--- config.mk ---
export PLATFORM = ihp-sg13g2
export DESIGN_NAME = mmio_interconnect
export DESIGN_NICKNAME = d
export VERILOG_FILES = /design/src/rtl/mmio_pkg.sv /design/src/rtl/mmio_addr_decode.sv /design/src/rtl/mmio_interconnect.sv
export SDC_FILE = /design/constraint.sdc
export NUM_CORES = 1
export LEC_CHECK = 0
export CAP_MARGIN = 15
export CORE_AREA = 22 22 179 182
export CTS_BUF_LIST = sg13g2_buf_16
export DETAILED_ROUTE_END_ITERATION = 6
export DIE_AREA = 0 0 201 204
export DONT_BUFFER_PORTS = 1
export GPL_TIMING_DRIVEN = 0
export HOLD_SLACK_MARGIN = 0.06
export PLACE_DENSITY = 0.82
export SLEW_MARGIN = 10
export SYNTH_ARGS = -nofsm -noshare
export SYNTH_HDL_FRONTEND = slang
export SYNTH_HIERARCHICAL = 1
export SYNTH_SLANG_ARGS = --single-unit
--- constraint.sdc ---
create_clock -name clk_i -period 2 [get_ports clk_i]
set_input_delay 0.3 -clock clk_i [delete_from_list [all_inputs] [get_ports clk_i]]
set_output_delay 0.3 -clock clk_i [all_outputs]
set_load 0.05 [all_outputs]
--- src/rtl/mmio_pkg.sv ---
// Shared types and helpers for the mmio_interconnect data-side bus engine.
package mmio_pkg;

    typedef enum logic [1:0] {
        IDLE   = 2'd0,
        ACCESS = 2'd1,
        RESP   = 2'd2
    } state_e;

    localparam int ERR_CNT_W = 8;

    function automatic int slot_w(input int n);
        return (n > 1) ? $clog2(n) : 1;
    endfunction

    function automatic logic [ERR_CNT_W-1:0] sat_inc(input logic [ERR_CNT_W-1:0] v);
        return (v == '1) ? v : v + 1'b1;
    endfunction

endpackage

--- src/rtl/mmio_addr_decode.sv ---
// Combinational priority address decoder: lowest matching slot wins, size 0 disables a slot.
module mmio_addr_decode
    import mmio_pkg::*;
#(
    parameter int                      N_SLV    = 4,
    parameter int                      ADDR_W   = 32,
    parameter logic [N_SLV*ADDR_W-1:0] SLV_BASE = '0,
    parameter logic [N_SLV*ADDR_W-1:0] SLV_SIZE = '0
) (
    input  logic [ADDR_W-1:0]        addr,
    output logic                     hit,
    output logic [slot_w(N_SLV)-1:0] slot,
    output logic [ADDR_W-1:0]        offset
);

    localparam int SW = slot_w(N_SLV);

    logic [N_SLV-1:0] match;
    logic [ADDR_W:0]  addr_x;

    assign addr_x = {1'b0, addr};

    // One extra bit on base+size keeps a slot that ends at the top of memory from wrapping to 0.
    for (genvar i = 0; i < N_SLV; i++) begin : g_match
        localparam logic [ADDR_W:0] BASE_X = {1'b0, SLV_BASE[i*ADDR_W +: ADDR_W]};
        localparam logic [ADDR_W:0] SIZE_X = {1'b0, SLV_SIZE[i*ADDR_W +: ADDR_W]};
        assign match[i] = (SIZE_X != '0) && (addr_x >= BASE_X) && (addr_x < BASE_X + SIZE_X);
    end

    always_comb begin
        // NOTE: every output gets a default first so no path through the loop infers a latch.
        hit    = 1'b0;
        slot   = '0;
        offset = '0;
        for (int i = N_SLV - 1; i >= 0; i--) begin
            if (match[i]) begin
                hit    = 1'b1;
                slot   = SW'(i);
                offset = addr - SLV_BASE[i*ADDR_W +: ADDR_W];
            end
        end
    end

endmodule

--- src/rtl/mmio_interconnect.sv ---
// Registered, handshaked MMIO interconnect between one master and N_SLV slaves.
// Optional build macro MMIO_TIMEOUT_EN bounds slave wait-states to TIMEOUT cycles.
module mmio_interconnect
    import mmio_pkg::*;
#(
    parameter int                      N_SLV    = 4,
    parameter int                      ADDR_W   = 32,
    parameter int                      DATA_W   = 32,
    parameter logic [N_SLV*ADDR_W-1:0] SLV_BASE = {32'h0001_0008, 32'h0001_0004,
                                                   32'h0001_0000, 32'h0000_0000},
    parameter logic [N_SLV*ADDR_W-1:0] SLV_SIZE = {32'd8, 32'd4, 32'd4, 32'h0001_0000},
    parameter int                      TIMEOUT  = 16
) (
    input  logic                    clk_i,
    input  logic                    reset_i,
    input  logic [ADDR_W-1:0]       m_addr_i,
    input  logic [DATA_W-1:0]       m_wdata_i,
    input  logic                    m_re_i,
    input  logic                    m_we_i,
    output logic                    m_busy_o,
    output logic                    m_ready_o,
    output logic                    m_err_o,
    output logic [DATA_W-1:0]       m_rdata_o,
    output logic [N_SLV-1:0]        s_re_o,
    output logic [N_SLV-1:0]        s_we_o,
    output logic [ADDR_W-1:0]       s_addr_o,
    output logic [DATA_W-1:0]       s_wdata_o,
    input  logic [N_SLV*DATA_W-1:0] s_rdata_i,
    input  logic [N_SLV-1:0]        s_ready_i,
    output logic [ADDR_W-1:0]       err_addr_o,
    output logic [ERR_CNT_W-1:0]    err_cnt_o
);

    localparam int SW = slot_w(N_SLV);

    logic              dec_hit;
    logic [SW-1:0]     dec_slot;
    logic [ADDR_W-1:0] dec_off;
    logic [N_SLV-1:0]  dec_onehot;

    state_e            state;
    logic [SW-1:0]     slot_q;
    logic              op_rd;
    logic              sel_ready;
    logic [DATA_W-1:0] sel_rdata;

`ifdef MMIO_TIMEOUT_EN
    localparam int TW = $clog2(TIMEOUT + 1);
    logic [TW-1:0]     tmo_cnt;
    logic [ADDR_W-1:0] addr_q;
`endif

    mmio_addr_decode #(
        .N_SLV   (N_SLV),
        .ADDR_W  (ADDR_W),
        .SLV_BASE(SLV_BASE),
        .SLV_SIZE(SLV_SIZE)
    ) u_decode (
        .addr  (m_addr_i),
        .hit   (dec_hit),
        .slot  (dec_slot),
        .offset(dec_off)
    );

    // Only the latched slot's ready and read data are ever looked at.
    always_comb begin
        dec_onehot = '0;
        sel_ready  = 1'b0;
        sel_rdata  = '0;
        for (int i = 0; i < N_SLV; i++) begin
            dec_onehot[i] = (dec_slot == SW'(i));
            if (slot_q == SW'(i)) begin
                sel_ready = s_ready_i[i];
                sel_rdata = s_rdata_i[i*DATA_W +: DATA_W];
            end
        end
    end

    // NOTE: sequential state uses non-blocking assignments only, so every register sees pre-edge values.
    always_ff @(posedge clk_i) begin
        if (!reset_i) begin
            state      <= IDLE;
            slot_q     <= '0;
            op_rd      <= 1'b0;
            m_busy_o   <= 1'b0;
            m_ready_o  <= 1'b0;
            m_err_o    <= 1'b0;
            m_rdata_o  <= '0;
            s_re_o     <= '0;
            s_we_o     <= '0;
            s_addr_o   <= '0;
            s_wdata_o  <= '0;
            err_addr_o <= '0;
            err_cnt_o  <= '0;
`ifdef MMIO_TIMEOUT_EN
            tmo_cnt    <= '0;
            addr_q     <= '0;
`endif
        end else begin
            m_ready_o <= 1'b0;
            case (state)
                IDLE: begin
                    if (m_re_i || m_we_i) begin
                        m_busy_o  <= 1'b1;
                        op_rd     <= m_re_i;
                        slot_q    <= dec_slot;
                        s_wdata_o <= m_wdata_i;
`ifdef MMIO_TIMEOUT_EN
                        addr_q    <= m_addr_i;
                        tmo_cnt   <= '0;
`endif
                        // Simultaneous read and write is treated like a decode miss: no slave sees it.
                        if ((m_re_i && m_we_i) || !dec_hit) begin
                            state      <= RESP;
                            m_ready_o  <= 1'b1;
                            m_err_o    <= 1'b1;
                            m_rdata_o  <= '0;
                            err_addr_o <= m_addr_i;
                            err_cnt_o  <= sat_inc(err_cnt_o);
                        end else begin
                            state    <= ACCESS;
                            s_addr_o <= dec_off;
                            s_re_o   <= m_re_i ? dec_onehot : '0;
                            s_we_o   <= m_we_i ? dec_onehot : '0;
                        end
                    end
                end

                ACCESS: begin
                    if (sel_ready) begin
                        state     <= RESP;
                        s_re_o    <= '0;
                        s_we_o    <= '0;
                        m_ready_o <= 1'b1;
                        m_err_o   <= 1'b0;
                        if (op_rd) begin
                            m_rdata_o <= sel_rdata;
                        end
`ifdef MMIO_TIMEOUT_EN
                    end else if (tmo_cnt == TW'(TIMEOUT - 1)) begin
                        state      <= RESP;
                        s_re_o     <= '0;
                        s_we_o     <= '0;
                        m_ready_o  <= 1'b1;
                        m_err_o    <= 1'b1;
                        m_rdata_o  <= '0;
                        err_addr_o <= addr_q;
                        err_cnt_o  <= sat_inc(err_cnt_o);
                    end else begin
                        tmo_cnt <= tmo_cnt + 1'b1;
`endif
                    end
                end

                RESP: begin
                    state    <= IDLE;
                    m_busy_o <= 1'b0;
                    m_err_o  <= 1'b0;
                end

                default: begin
                    state    <= IDLE;
                    m_busy_o <= 1'b0;
                    s_re_o   <= '0;
                    s_we_o   <= '0;
                end
            endcase
        end
    end

endmodule

==> metrics.md, run 1 <==
| Metric | Value |
|---|---|
| Gpl congestion | `between 0.6 and 0.7` |
| Reg2reg start | `slot_q[0]` |
| GRT Residual Overflow | `0` |
| CP Class | `in2reg` |
| Synthesized netlist cell count | `between 700 and 800` |
| Synth cell types | `36` |
| I/O pin cnt | `~350` |
| Top post-synthesis cells by count | `152 x dfrbpq_1, 110 x nand2_1, 106 x o21ai_1` |
| Layout area overhead | `27.11%` |
| Leak Pwr | `approximately 0.55 µW` |
| Longest Clk Path Bufs | `3` |
| Req. time, crit path | `between 2 and 2.5 ns` |
| Worst Hold End | `s_wdata_o[24]` |
| Inserted Clock Buffers | `49` |
| Inserted Diodes | `0` |
| Die Ht | `between 200 and 250 µm` |
| Largest net degree at the start of global routing | `17` |
| Share of layout cells above drive strength 1 | `about 9.8%` |
| First-pass iteration count of the detailed router | `4` |
| Post-CTS Hold Buffers | `0` |
| Main area contributors after synthesis | `dfrbpq_1 51%, mux4_1 8.4%, o21ai_1 6.6%` |
| Initial antenna violation count | `0` |
| # clock sinks | `between 150 and 200` |
| Reg2Reg Capture Point | `m_rdata_o[10]` |
| Reg clk slew, reported paths | `roughly 0.02 ns` |
| Sequential fraction of the synthesis area | `just over 50%` |
| Fin. max-slew vios | `0` |
| Flop2flop setup slack | `about 0.22 ns` |
| Total core area | `approximately 25000 µm²` |
| WL/cell | `34.65 µm` |
| Worst VDD drop | `roughly 6200 µV` |
| CTS tree | `done` |
| Cell taking the most area after synthesis | `dfrbpq_1` |
| Detail Placement HPWL | `slightly below 30 mm` |
| Vias | `~6400` |
| Final setup fails | `0` |
| Top-area cell type share of the netlist area | `about half` |
| Worst Hold Margin | `0.1242 ns` |
| Via density | `roughly 6.0` |
| Yosys warnings | `4` |
| Clk_skew | `roughly 0.0035 ns` |
| R2R depth | `11` |
| Failing checks | `max-fanout violations` |
| Tap cells | `0` |
| Final ANT Viol Nets | `0` |
| Ys flop type | `dfrbpq_1` |
| Worst-Margin Slew | `around 0.42 ns` |
| Port Buffers | `0` |
| Vias in the first global route | `6490` |
| Outcome | `complete, but fails checks` |
| Gr usage total | `a little under an eighth` |
| First-pass GRT wire length | `approximately 52 mm` |
| Power Total | `9685 µW` |
| Clock root buffer | `buf_16` |
| Final setup TNS | `0 ns` |
| Synthesized cell area | `around 15000 µm²` |
| Die area | `approximately 41000 µm²` |
| DRT Wirelength | `approximately 37 mm` |
| Initial Utilization | `~60%` |
| Final Hold Viols | `0` |
| DRC Markers | `0` |
| Final period util | `between 80% and 90%` |
| Tmin final | `roughly 1.8 ns` |
| Startpoint types | `primary input` |
| CP Max Fanout | `8` |
| Final nets | `1252` |
| Max-fanout violation count | `3` |
| Hold Path Depth | `2` |
| Die W | `around 200 µm` |
| Avg Cell Area, Syn | `about 19 µm²` |
| Rel. slew slack | `83.44%` |
| Synth Register Bits | `about 150` |
| # rows | `42` |
| Most numerous cell in the Yosys netlist | `dfrbpq_1` |
| Crit. End Element | `flip-flop` |
| RSZ-0062 raised after global routing | `no` |
| Hold path start | `m_wdata_i[24]` |
| Number of max-cap violations | `0` |
| Fmax | `0.5605 GHz` |
| Power Density | `523.9 nW/µm²` |
| Worst skew pair latency | `roughly 0.28 ns` |
| First DRT Iteration DRCs | `a little under 300` |
| H-tree depth | `5` |
| Arr. time, crit path | `a little under 2 ns` |
| Hold WC Path Type | `in2reg` |
[critical path, cell delays in order]
cell and delay [ns]:
nor4_1 0.17, nand3_1 0.13, buf_4 0.11, a21oi_2 0.15
nor2b_2 0.05, o21ai_1 0.12, buf_4 0.14, buf_1 0.19
buf_2 0.15, buf_1 0.18, o21ai_1 0.11, a21oi_1 0.13
[cell type report]
class | count | area (µm²)
tie cells | 168 | 1219
flip-flops and latches | 152 | 7446
repair buffers | 62 | 466.3
inverters | 7 | 43.55
clock inverters | 8 | 43.55
fillers | 1011 | 6356
clock buffers | 49 | 2223
multi-input cells | 527 | 6018
plain buffers | 85 | 1027
[worst max path at each step]
stage / from / endpoint / slack (ns)
2_1_floorplan: m_addr_i[21] / s_re_o[1] / 0.32
3_5_place_dp: m_addr_i[27] / err_addr_o[14] / -0.37
3_3_place_gp: m_addr_i[21] / s_we_o[3] / 0.02
5_1_grt: m_addr_i[18] / err_addr_o[5] / 0.08
6_report: m_addr_i[12] / err_addr_o[5] / 0.22
4_1_cts: slot_q[0] / m_rdata_o[10] / 0.09
[kinds of logic (layout without fill, tap and decap cells)]
family,Yosys count,in the layout,synth area share [%]
and+or+nand+nor,268,268,16.25
AOI/OAI and AO/OA,186,186,11.64
DFF,152,152,51.20
buffers and inverters,92,211,7.360
muxes,71,71,13.25
other,2,168,0.09980
xor gates and xnor gates,2,2,0.1996
[metal layers]
metal   wire [µm]  share of wire [%]  track usage, %  vias to the layer above
Metal1          -                  -               -                     3265
Metal2      18990                 52           28.83                     2944
Metal3      16580                 45           18.40                      162
Metal4       1063                2.9          0.1401                        2
Metal5         24              0.065               0                        -
[sequential cells by signal, summed over array words and instances, names as in the netlist, 2 cells and up]
signal / flops
slot_q: 2
s_wdata_o: 32
err_cnt_o: 8
err_addr_o: 32
s_addr_o: 32
s_re_o: 4
m_rdata_o: 32
s_we_o: 4
state: 2
[where the power goes]
group	switching, µW	internal, µW	total (µW)
sequential	219	4250	4460
clock	1270	3560	4820
combinational	236	160	397
total	1720	7960	9680
[metrics by stage]
stage	utilization [%]	cells	area (µm²)	worst slack [ns]
after floorplan	-	939	15750	0.3225
after global placement	63.39	939	15750	0.02426
after detailed placement	65.09	997	16170	-0.3719
after CTS	74.32	1056	18460	0.09302
after global routing	74.42	1058	18490	0.08398
final	74.42	1058	18490	0.2158
[layout by cell type (no fill, tap or decap), types with 4 or more instances in the layout]
| cell | count |
|---|---|
| a21oi_1 | 78 |
| and2_1 | 51 |
| and3_1 | 7 |
| and4_1 | 4 |
| buf_1 | 104 |
| buf_16 | 49 |
| buf_2 | 14 |
| buf_4 | 8 |
| buf_8 | 21 |
| dfrbpq_1 | 152 |
| inv_1 | 14 |
| mux2_1 | 39 |
| mux4_1 | 32 |
| nand2_1 | 110 |
| nand2b_1 | 7 |
| nand3_1 | 38 |
| nor2_1 | 17 |
| nor3_1 | 10 |
| nor4_2 | 5 |
| o21ai_1 | 106 |
| tiehi | 152 |
| tielo | 16 |
[timing repair]
item / in CTS / in global routing
endpoints found under the setup margin: 25 / 4
pin swaps: 1 / 1
endpoints found under the hold margin: 0 / 0
resized for setup: 1 / 1
setup buffers: 2 / 2
(Power assumes the default switching activity.)
==> inputs of run 2 (changes only) <==
- CORE_AREA: 22 22 179 182 -> 22 22 170 173
- DIE_AREA: 0 0 201 204 -> 0 0 192 195
- PLACE_DENSITY: 0.82 -> 0.83
- SYNTH_HIERARCHICAL: 1 -> not set
==> metrics.md, run 2 <==
| Metric | Value |
|---|---|
| Clk_skew | `0.004560 ns (was 0.003502 ns)` |
| DRT Wirelength | `35.23 mm (was 36.66 mm)` |
| Top routing layer used | `Metal5 (unchanged)` |
| Main area contributors after synthesis | `dfrbpq_1 52%, mux4_1 9.8%, nand2_1 8.6% (was dfrbpq_1 51%, mux4_1 8.4%, o21ai_1 6.6%)` |
| Longest Clk Path Bufs | `3 (unchanged)` |
| WL/cell | `35.84 µm (was 34.65 µm)` |
| Cell taking the most area after synthesis | `dfrbpq_1 (unchanged)` |
| Fmax | `0.5515 GHz (was 0.5605 GHz)` |
| Total core area | `21790 µm² (was 24840 µm²)` |
| Final nets | `1177 (was 1252)` |
| Final ANT Viol Nets | `0 (unchanged)` |
| Max-fanout violation count | `1 (was 3)` |
| Share of layout cells above drive strength 1 | `8.342% (was 9.830%)` |
| PostCTS Resize Cnt | `0 (was 1)` |
| Most used cell, CP | `buf_1` |
| Inserted Clock Buffers | `49 (unchanged)` |
| Vias in the first global route | `6099 (was 6490)` |
| Top post-synthesis cells by count | `153 x nand2_1, 136 x dfrbpq_1, 102 x o21ai_1 (was 152 x dfrbpq_1, 110 x nand2_1, 106 x o21ai_1)` |
| Seq pwr share | `44.0% (was 46.1%)` |
| Metal2 Wirelength | `18.82 mm (was 18.99 mm)` |
| H-tree depth | `5 (unchanged)` |
| Top-area cell type share of the netlist area | `51.81% (was 51.20%)` |
| Req. time, crit path | `2.13 ns (was 2.14 ns)` |
| Layout area overhead | `29.19% (was 27.11%)` |
| Clock root buffer | `buf_16 (unchanged)` |
| Tmin final | `1.813 ns (was 1.784 ns)` |
| Most frequent cells in the layout | `153 x nand2_1, 136 x dfrbpq_1, 136 x tiehi (was 152 x dfrbpq_1, 152 x tiehi, 110 x nand2_1)` |
| Commonest non-fill, non-tap cell in the layout | `nand2_1` |
| Rel. slew slack | `84.58% (was 83.44%)` |
| Largest delay contributor family on the critical path | `buffers and inverters (unchanged)` |
| # clock sinks | `136 (was 152)` |
| Largest net degree at the start of global routing | `17 (unchanged)` |
| Fin. max-slew vios | `0 (unchanged)` |
| CP Class | `in2reg (unchanged)` |
| Buffer count from post-CTS setup fixing | `0 (was 2)` |
| Final Hold Viols | `0 (unchanged)` |
| First DRT Iteration DRCs | `410 (was 293)` |
| Via density | `6.174 (was 6.024)` |
| Worst-Margin Slew | `0.3866 ns (was 0.4151 ns)` |
| Fin area | `16610 µm² (was 18490 µm²)` |
| Total internal power | `7514 µW (was 7962 µW)` |
| Die area | `37440 µm² (was 41000 µm²)` |
| Initial antenna violation count | `0 (unchanged)` |
| Yosys warnings | `1 (was 4)` |
| Synth Register Bits | `136 (was 152)` |
| Metal3 Routed Length | `15.34 mm (was 16.58 mm)` |
| Avg Cell Area, Syn | `17.84 µm² (was 18.82 µm²)` |
| CP max stage cell | `nand4_1 (was buf_1)` |
| Post-CTS Hold Buffers | `0 (unchanged)` |
| # rows | `39 (was 42)` |
| Worst VDD drop | `5032 µV (was 6154 µV)` |
| Final period util | `90.65% (was 89.21%)` |
| Arr. time, crit path | `1.95 ns (was 1.93 ns)` |
| GRT Residual Overflow | `0 (unchanged)` |
| First-pass GRT wire length | `50.57 mm (was 52.31 mm)` |
| Power Density | `554.6 nW/µm² (was 523.9 nW/µm²)` |
| Die Ht | `195 µm (was 204 µm)` |
| Worst skew pair latency | `0.28 ns (about the same)` |
| CP max stage delay | `0.20 ns (was 0.19 ns)` |
| CTS tree | `done (unchanged)` |
| Critical-path cell list | `nor4_2 > nand4_1 > buf_4 > buf_1 > a221oi_1 > buf_2 > buf_1 > a221oi_1 > buf_4 > buf_8 > buf_1 > o21ai_1 (was nor4_1 > nand3_1 > buf_4 > a21oi_2 > nor2b_2 > o21ai_1 > buf_4 > buf_1 > buf_2 > buf_1 > o21ai_1 > a21oi_1)` |
| Initial Utilization | `59.01% (was 58.55%)` |
| Gpl congestion | `0.6164 (was 0.6296)` |
| First-pass iteration count of the detailed router | `5 (was 4)` |
| Hold WC Path Type | `in2reg (unchanged)` |
| Final setup fails | `0 (unchanged)` |
| Logic pwr share | `4.4% (was 4.1%)` |
| Synthesized netlist cell count | `721 (was 773)` |
| DRC Markers | `0 (unchanged)` |
| Ys flop type | `dfrbpq_1 (unchanged)` |
| Finished Core Util | `76.23% (was 74.42%)` |
| Routed Metal4 length | `1.063 mm (unchanged)` |
| Number of max-cap violations | `0 (unchanged)` |
| Port Buffers | `0 (unchanged)` |
| Die W | `192 µm (was 201 µm)` |
| I/O pin cnt | `347 (unchanged)` |
| Largest regs | `err_addr_o: 32 flops, m_rdata_o: 32 flops, s_wdata_o: 32 flops` |
| RSZ-0062 raised after global routing | `no (unchanged)` |
| Clk pwr share | `51.6% (was 49.8%)` |
| Vias | `6069 (was 6373)` |
| Startpoint types | `primary input (unchanged)` |
| CP Max Fanout | `8 (unchanged)` |
| Placed cell area | `14350 µm² (was 16170 µm²)` |
| Gr usage total | `12.23% (was 11.58%)` |
| Dpl cells | `926 (was 997)` |
| Inserted Diodes | `0 (unchanged)` |
| Crit. End Element | `flip-flop (unchanged)` |
| Outcome | `complete, but fails checks (unchanged)` |
| Worst Path Buf+Inv | `7 (was 5)` |
| Leak Pwr | `0.4558 µW (was 0.5479 µW)` |
| Detail Placement HPWL | `28.50 mm (was 29.41 mm)` |
| Reg clk slew, reported paths | `0.02 ns (about the same)` |
| Synth cell types | `30 (was 36)` |
| Most numerous cell in the Yosys netlist | `nand2_1 (was dfrbpq_1)` |
| Synthesized cell area | `12860 µm² (was 14540 µm²)` |
| Sequential fraction of the synthesis area | `51.81% (was 51.20%)` |
| Sw frac | `18.45% (was 17.78%)` |
| Sw Pwr | `1700 µW (was 1722 µW)` |
| Failing checks | `max-fanout violations (unchanged)` |
| Tap cells | `0 (unchanged)` |
| Final std cells w/o fill | `983 (was 1058)` |
[run 2: cell count changes after synthesis, moves of 16 or more]
| cell | delta |
|---|---|
| dfrbpq_1 | -16 |
| inv_1 | +21 |
| nand2_1 | +43 |
| nand3b_1 | +29 |
| nand3_1 | -28 |
| and2_1 | -44 |
| mux2_1 | -37 |
[run 2: per-stage QoR]
stage	power [µW]	setup slack [ns]	setup TNS [ns]	hold slack, ns
after floorplan	4330	0.6421	0	0.2916
after global placement	4427	0.3715	0	0.3020
after detailed placement	4468	-0.09526	-1.665	0.3336
after CTS	9216	0.1925	0	0.09531
after global routing	9412	0.09583	0	0.09224
final	9215	0.1869	0	0.1160
[run 2: power groups by stage]
| stage | sequential [µW] | combinational, µW | clock, µW |
|---|---|---|---|
| after global routing | 4060 | 449 | 4900 |
| after global placement | 4080 | 351 | 0 |
| after CTS | 4060 | 395 | 4760 |
| after detailed placement | 4080 | 389 | 0 |
| final | 4050 | 406 | 4760 |
| after floorplan | 4040 | 288 | 0 |
[run 2: final timing paths]
| check | startpoint | to | slack [ns] | cells after the start |
|---|---|---|---|---|
| hold reg to reg | op_rd | op_rd | 0.33 | 2 |
| setup reg to reg | state[0] | s_we_o[0] | 0.26 | 11 |
| setup / recovery | m_addr_i[23] | m_rdata_o[16] | 0.19 | 12 |
| hold / removal | m_addr_i[8] | s_addr_o[8] | 0.12 | 2 |
[run 2: kinds of logic after synthesis]
kind of cell | count (synthesis) | share of synthesized area, %
AOI/OAI and AO/OA | 183 | 13.12
buffers and inverters | 110 | 7.082
DFF | 136 | 51.81
muxes | 35 | 10.06
other | 2 | 0.1129
and+or+nand+nor | 255 | 17.82
[run 2: area by class of cell]
| type | instances | area [µm²] |
|---|---|---|
| buffer | 83 | 763.9 |
| clock buffer | 49 | 2223 |
| clock inverter | 8 | 43.55 |
| fill | 881 | 5180 |
| inverter | 27 | 147.0 |
| multi-input combinational | 473 | 5273 |
| sequential | 136 | 6662 |
| tie | 152 | 1103 |
| timing repair buffer | 55 | 399.2 |
[run 2: per-layer routing]
layer	vias up	track usage, %
Metal3	185	18.77
Metal5	-	0
Metal2	2855	31.26
Metal4	2	0.1880
Metal1	3027	-
==> inputs of run 3 (changes only) <==
- REMOVE_ABC_BUFFERS: not set -> 1
==> metrics.md, run 3 (synthesis results as in run 2) <==
| Metric | Value |
|---|---|
| Outcome | `complete, but fails checks (unchanged)` |
| Failing checks | `max-fanout violations (unchanged)` |
| Die W | `192 µm (unchanged)` |
| Worst-Margin Slew | `0.3872 ns (was 0.3866 ns)` |
| Flop2flop setup slack | `0.15 ns (was 0.26 ns)` |
| Final Hold Viols | `0 (unchanged)` |
| # clock sinks | `136 (unchanged)` |
| CTS tree | `done (unchanged)` |
| Crit. End Element | `flip-flop (unchanged)` |
| Most frequent cells in the layout | `153 x nand2_1, 136 x dfrbpq_1, 136 x tiehi (unchanged)` |
| Hold Path Depth | `2 (unchanged)` |
| Multi-input gate area | `5273 µm² (unchanged)` |
| Tap cells | `0 (unchanged)` |
| H-tree depth | `5 (unchanged)` |
| R2R depth | `10 (was 11)` |
| Largest regs | `err_addr_o: 32 flops, m_rdata_o: 32 flops, s_wdata_o: 32 flops (unchanged)` |
| Finished Core Util | `73.81% (was 76.23%)` |
| Reg2reg start | `slot_q[0] (was state[0])` |
| Inserted Clock Buffers | `49 (unchanged)` |
| Largest net degree at the start of global routing | `50 (was 17)` |
| Die Ht | `195 µm (unchanged)` |
| Fmax | `0.5377 GHz (was 0.5515 GHz)` |
| Seq. cell area | `6662 µm² (unchanged)` |
| # rows | `39 (unchanged)` |
| Commonest non-fill, non-tap cell in the layout | `nand2_1 (unchanged)` |
| Tmin final | `1.860 ns (was 1.813 ns)` |
| Fillers | `889 (was 881)` |
| Longest Clk Path Bufs | `3 (unchanged)` |
| First DRT Iteration DRCs | `500 (was 410)` |
| Final ANT Viol Nets | `0 (unchanged)` |
| CP Class | `in2reg (unchanged)` |
| Final nets | `1122 (was 1177)` |
| Final setup fails | `0 (unchanged)` |
| Final period util | `92.99% (was 90.65%)` |
| Layout area overhead | `25.08% (was 29.19%)` |
| Power Density | `573.0 nW/µm² (was 554.6 nW/µm²)` |
| Max-fanout violation count | `1 (unchanged)` |
| Initial antenna violation count | `0 (unchanged)` |
| Startpoint types | `primary input (unchanged)` |
| Req. time, crit path | `2.15 ns (was 2.13 ns)` |
| Via density | `6.586 (was 6.174)` |
| Vias | `6112 (was 6069)` |
| Share of layout cells above drive strength 1 | `7.543% (was 8.342%)` |
| Reg2Reg Capture Point | `m_rdata_o[30] (was s_we_o[0])` |
| RSZ-0062 raised after global routing | `no (unchanged)` |
| Initial Utilization | `59.01% (unchanged)` |
| I/O pin cnt | `347 (unchanged)` |
| Number of max-cap violations | `0 (unchanged)` |
| First-pass GRT wire length | `51.31 mm (was 50.57 mm)` |
| Leak Pwr | `0.4822 µW (was 0.4558 µW)` |
| Fin. max-slew vios | `0 (unchanged)` |
| Worst Hold Margin | `0.1216 ns (was 0.1160 ns)` |
| Hold WC Path Type | `in2reg (unchanged)` |
| Inserted Diodes | `0 (unchanged)` |
| DRT Wirelength | `36.02 mm (was 35.23 mm)` |
| Arr. time, crit path | `2.01 ns (was 1.95 ns)` |
| Hold path start | `m_addr_i[10] (was m_addr_i[8])` |
| Worst skew pair latency | `0.28 ns (about the same)` |
| Worst Hold End | `s_addr_o[10] (was s_addr_o[8])` |
| Total core area | `21790 µm² (unchanged)` |
| Die area | `37440 µm² (unchanged)` |
| Detail Placement HPWL | `27.64 mm (was 28.50 mm)` |
| Power Total | `9217 µW (was 9215 µW)` |
| Gpl congestion | `0.7260 (was 0.6164)` |
| Rel. slew slack | `84.56% (was 84.58%)` |
| Clock root buffer | `buf_16 (unchanged)` |
| Port Buffers | `0 (unchanged)` |
| Post-CTS Hold Buffers | `0 (unchanged)` |
| First-pass iteration count of the detailed router | `5 (unchanged)` |
| Reg clk slew, reported paths | `0.02 ns (about the same)` |
| WL/cell | `38.82 µm (was 35.84 µm)` |
| Clk_skew | `0.006870 ns (was 0.004560 ns)` |
| Vias in the first global route | `6013 (was 6099)` |
| GRT Residual Overflow | `0 (unchanged)` |
| CP Max Fanout | `8 (unchanged)` |
| DRC Markers | `0 (unchanged)` |
| Worst VDD drop | `8106 µV (was 5032 µV)` |
| Gr usage total | `12.47% (was 12.23%)` |
[run 3: changes by cell type in the layout (fill, tap and decap cells not counted)]
| cell | before | now |
|---|---|---|
| buf_4 | 3 | 2 |
| buf_2 | 14 | 10 |
| buf_8 | 7 | 0 |
| buf_1 | 114 | 71 |
[run 3: power breakdown]
group | internal (µW) | switching (µW)
Sequential | 3820 | 235
Combinational | 109 | 251
Clock | 3560 | 1250
Total | 7480 | 1730
[run 3: final cells by class]
type | count | share of cell area (%)
multi-input cells | 473 | 32.78
flip-flops and latches | 136 | 41.42
tie cells | 152 | 6.858
clock buffers | 49 | 13.82
inverters | 27 | 0.9136
repair buffers | 83 | 3.948
clock inverters | 8 | 0.2707
[run 3: per-stage QoR]
| step | setup TNS [ns] | area (µm²) | setup WS (ns) | instances |
|---|---|---|---|---|
| floorplan | -147.68 | 13190 | -2.701 | 788 |
| global placement | -278.61 | 13190 | -4.612 | 788 |
| detailed placement | -8.120 | 13760 | -0.5017 | 867 |
| CTS | 0 | 16070 | 0.03282 | 928 |
| global route | 0 | 16090 | 0.0008025 | 928 |
| finish | 0 | 16090 | 0.1403 | 928 |
[run 3: how the worst max path moves through the flow]
stage / to / cells past startpoint / startpoint / slack, ns
2_1_floorplan: m_rdata_o[20] / 5 / m_addr_i[11] / -2.70
3_3_place_gp: m_rdata_o[20] / 5 / m_addr_i[11] / -4.61
3_5_place_dp: m_rdata_o[30] / 11 / m_addr_i[23] / -0.50
4_1_cts: m_rdata_o[30] / 10 / slot_q[1] / 0.03
5_1_grt: m_rdata_o[27] / 10 / slot_q[0] / 0.0008
6_report: m_rdata_o[30] / 13 / m_addr_i[31] / 0.14
[run 3: critical path, stage by stage]
cell and delay, ns:
nor4_2 0.15, nand4_1 0.15, buf_4 0.11, buf_1 0.15, a221oi_1 0.14, buf_4 0.17, buf_2 0.13, a221oi_1 0.09
buf_2 0.12, buf_2 0.12, buf_2 0.13, buf_2 0.13, o21ai_1 0.10
[run 3: what timing repair did]
action / 4_1_cts / 5_1_grt
setup endpoints to repair: 14 / 11
setup buffers: 4 / 0
gates cloned: 0 / 0
pin swaps: 2 / 0
gates resized for setup: 5 / 6
[run 3: layer usage]
| layer | part of all wire [%] | routed length [µm] | track usage, % | vias up |
|---|---|---|---|---|
| Metal5 | 0.069 | 25 | 0 | - |
| Metal4 | 4.9 | 1779 | 0.5287 | 4 |
| Metal3 | 46 | 16410 | 19.41 | 293 |
| Metal2 | 49 | 17800 | 31.19 | 2908 |
| Metal1 | - | - | - | 2907 |
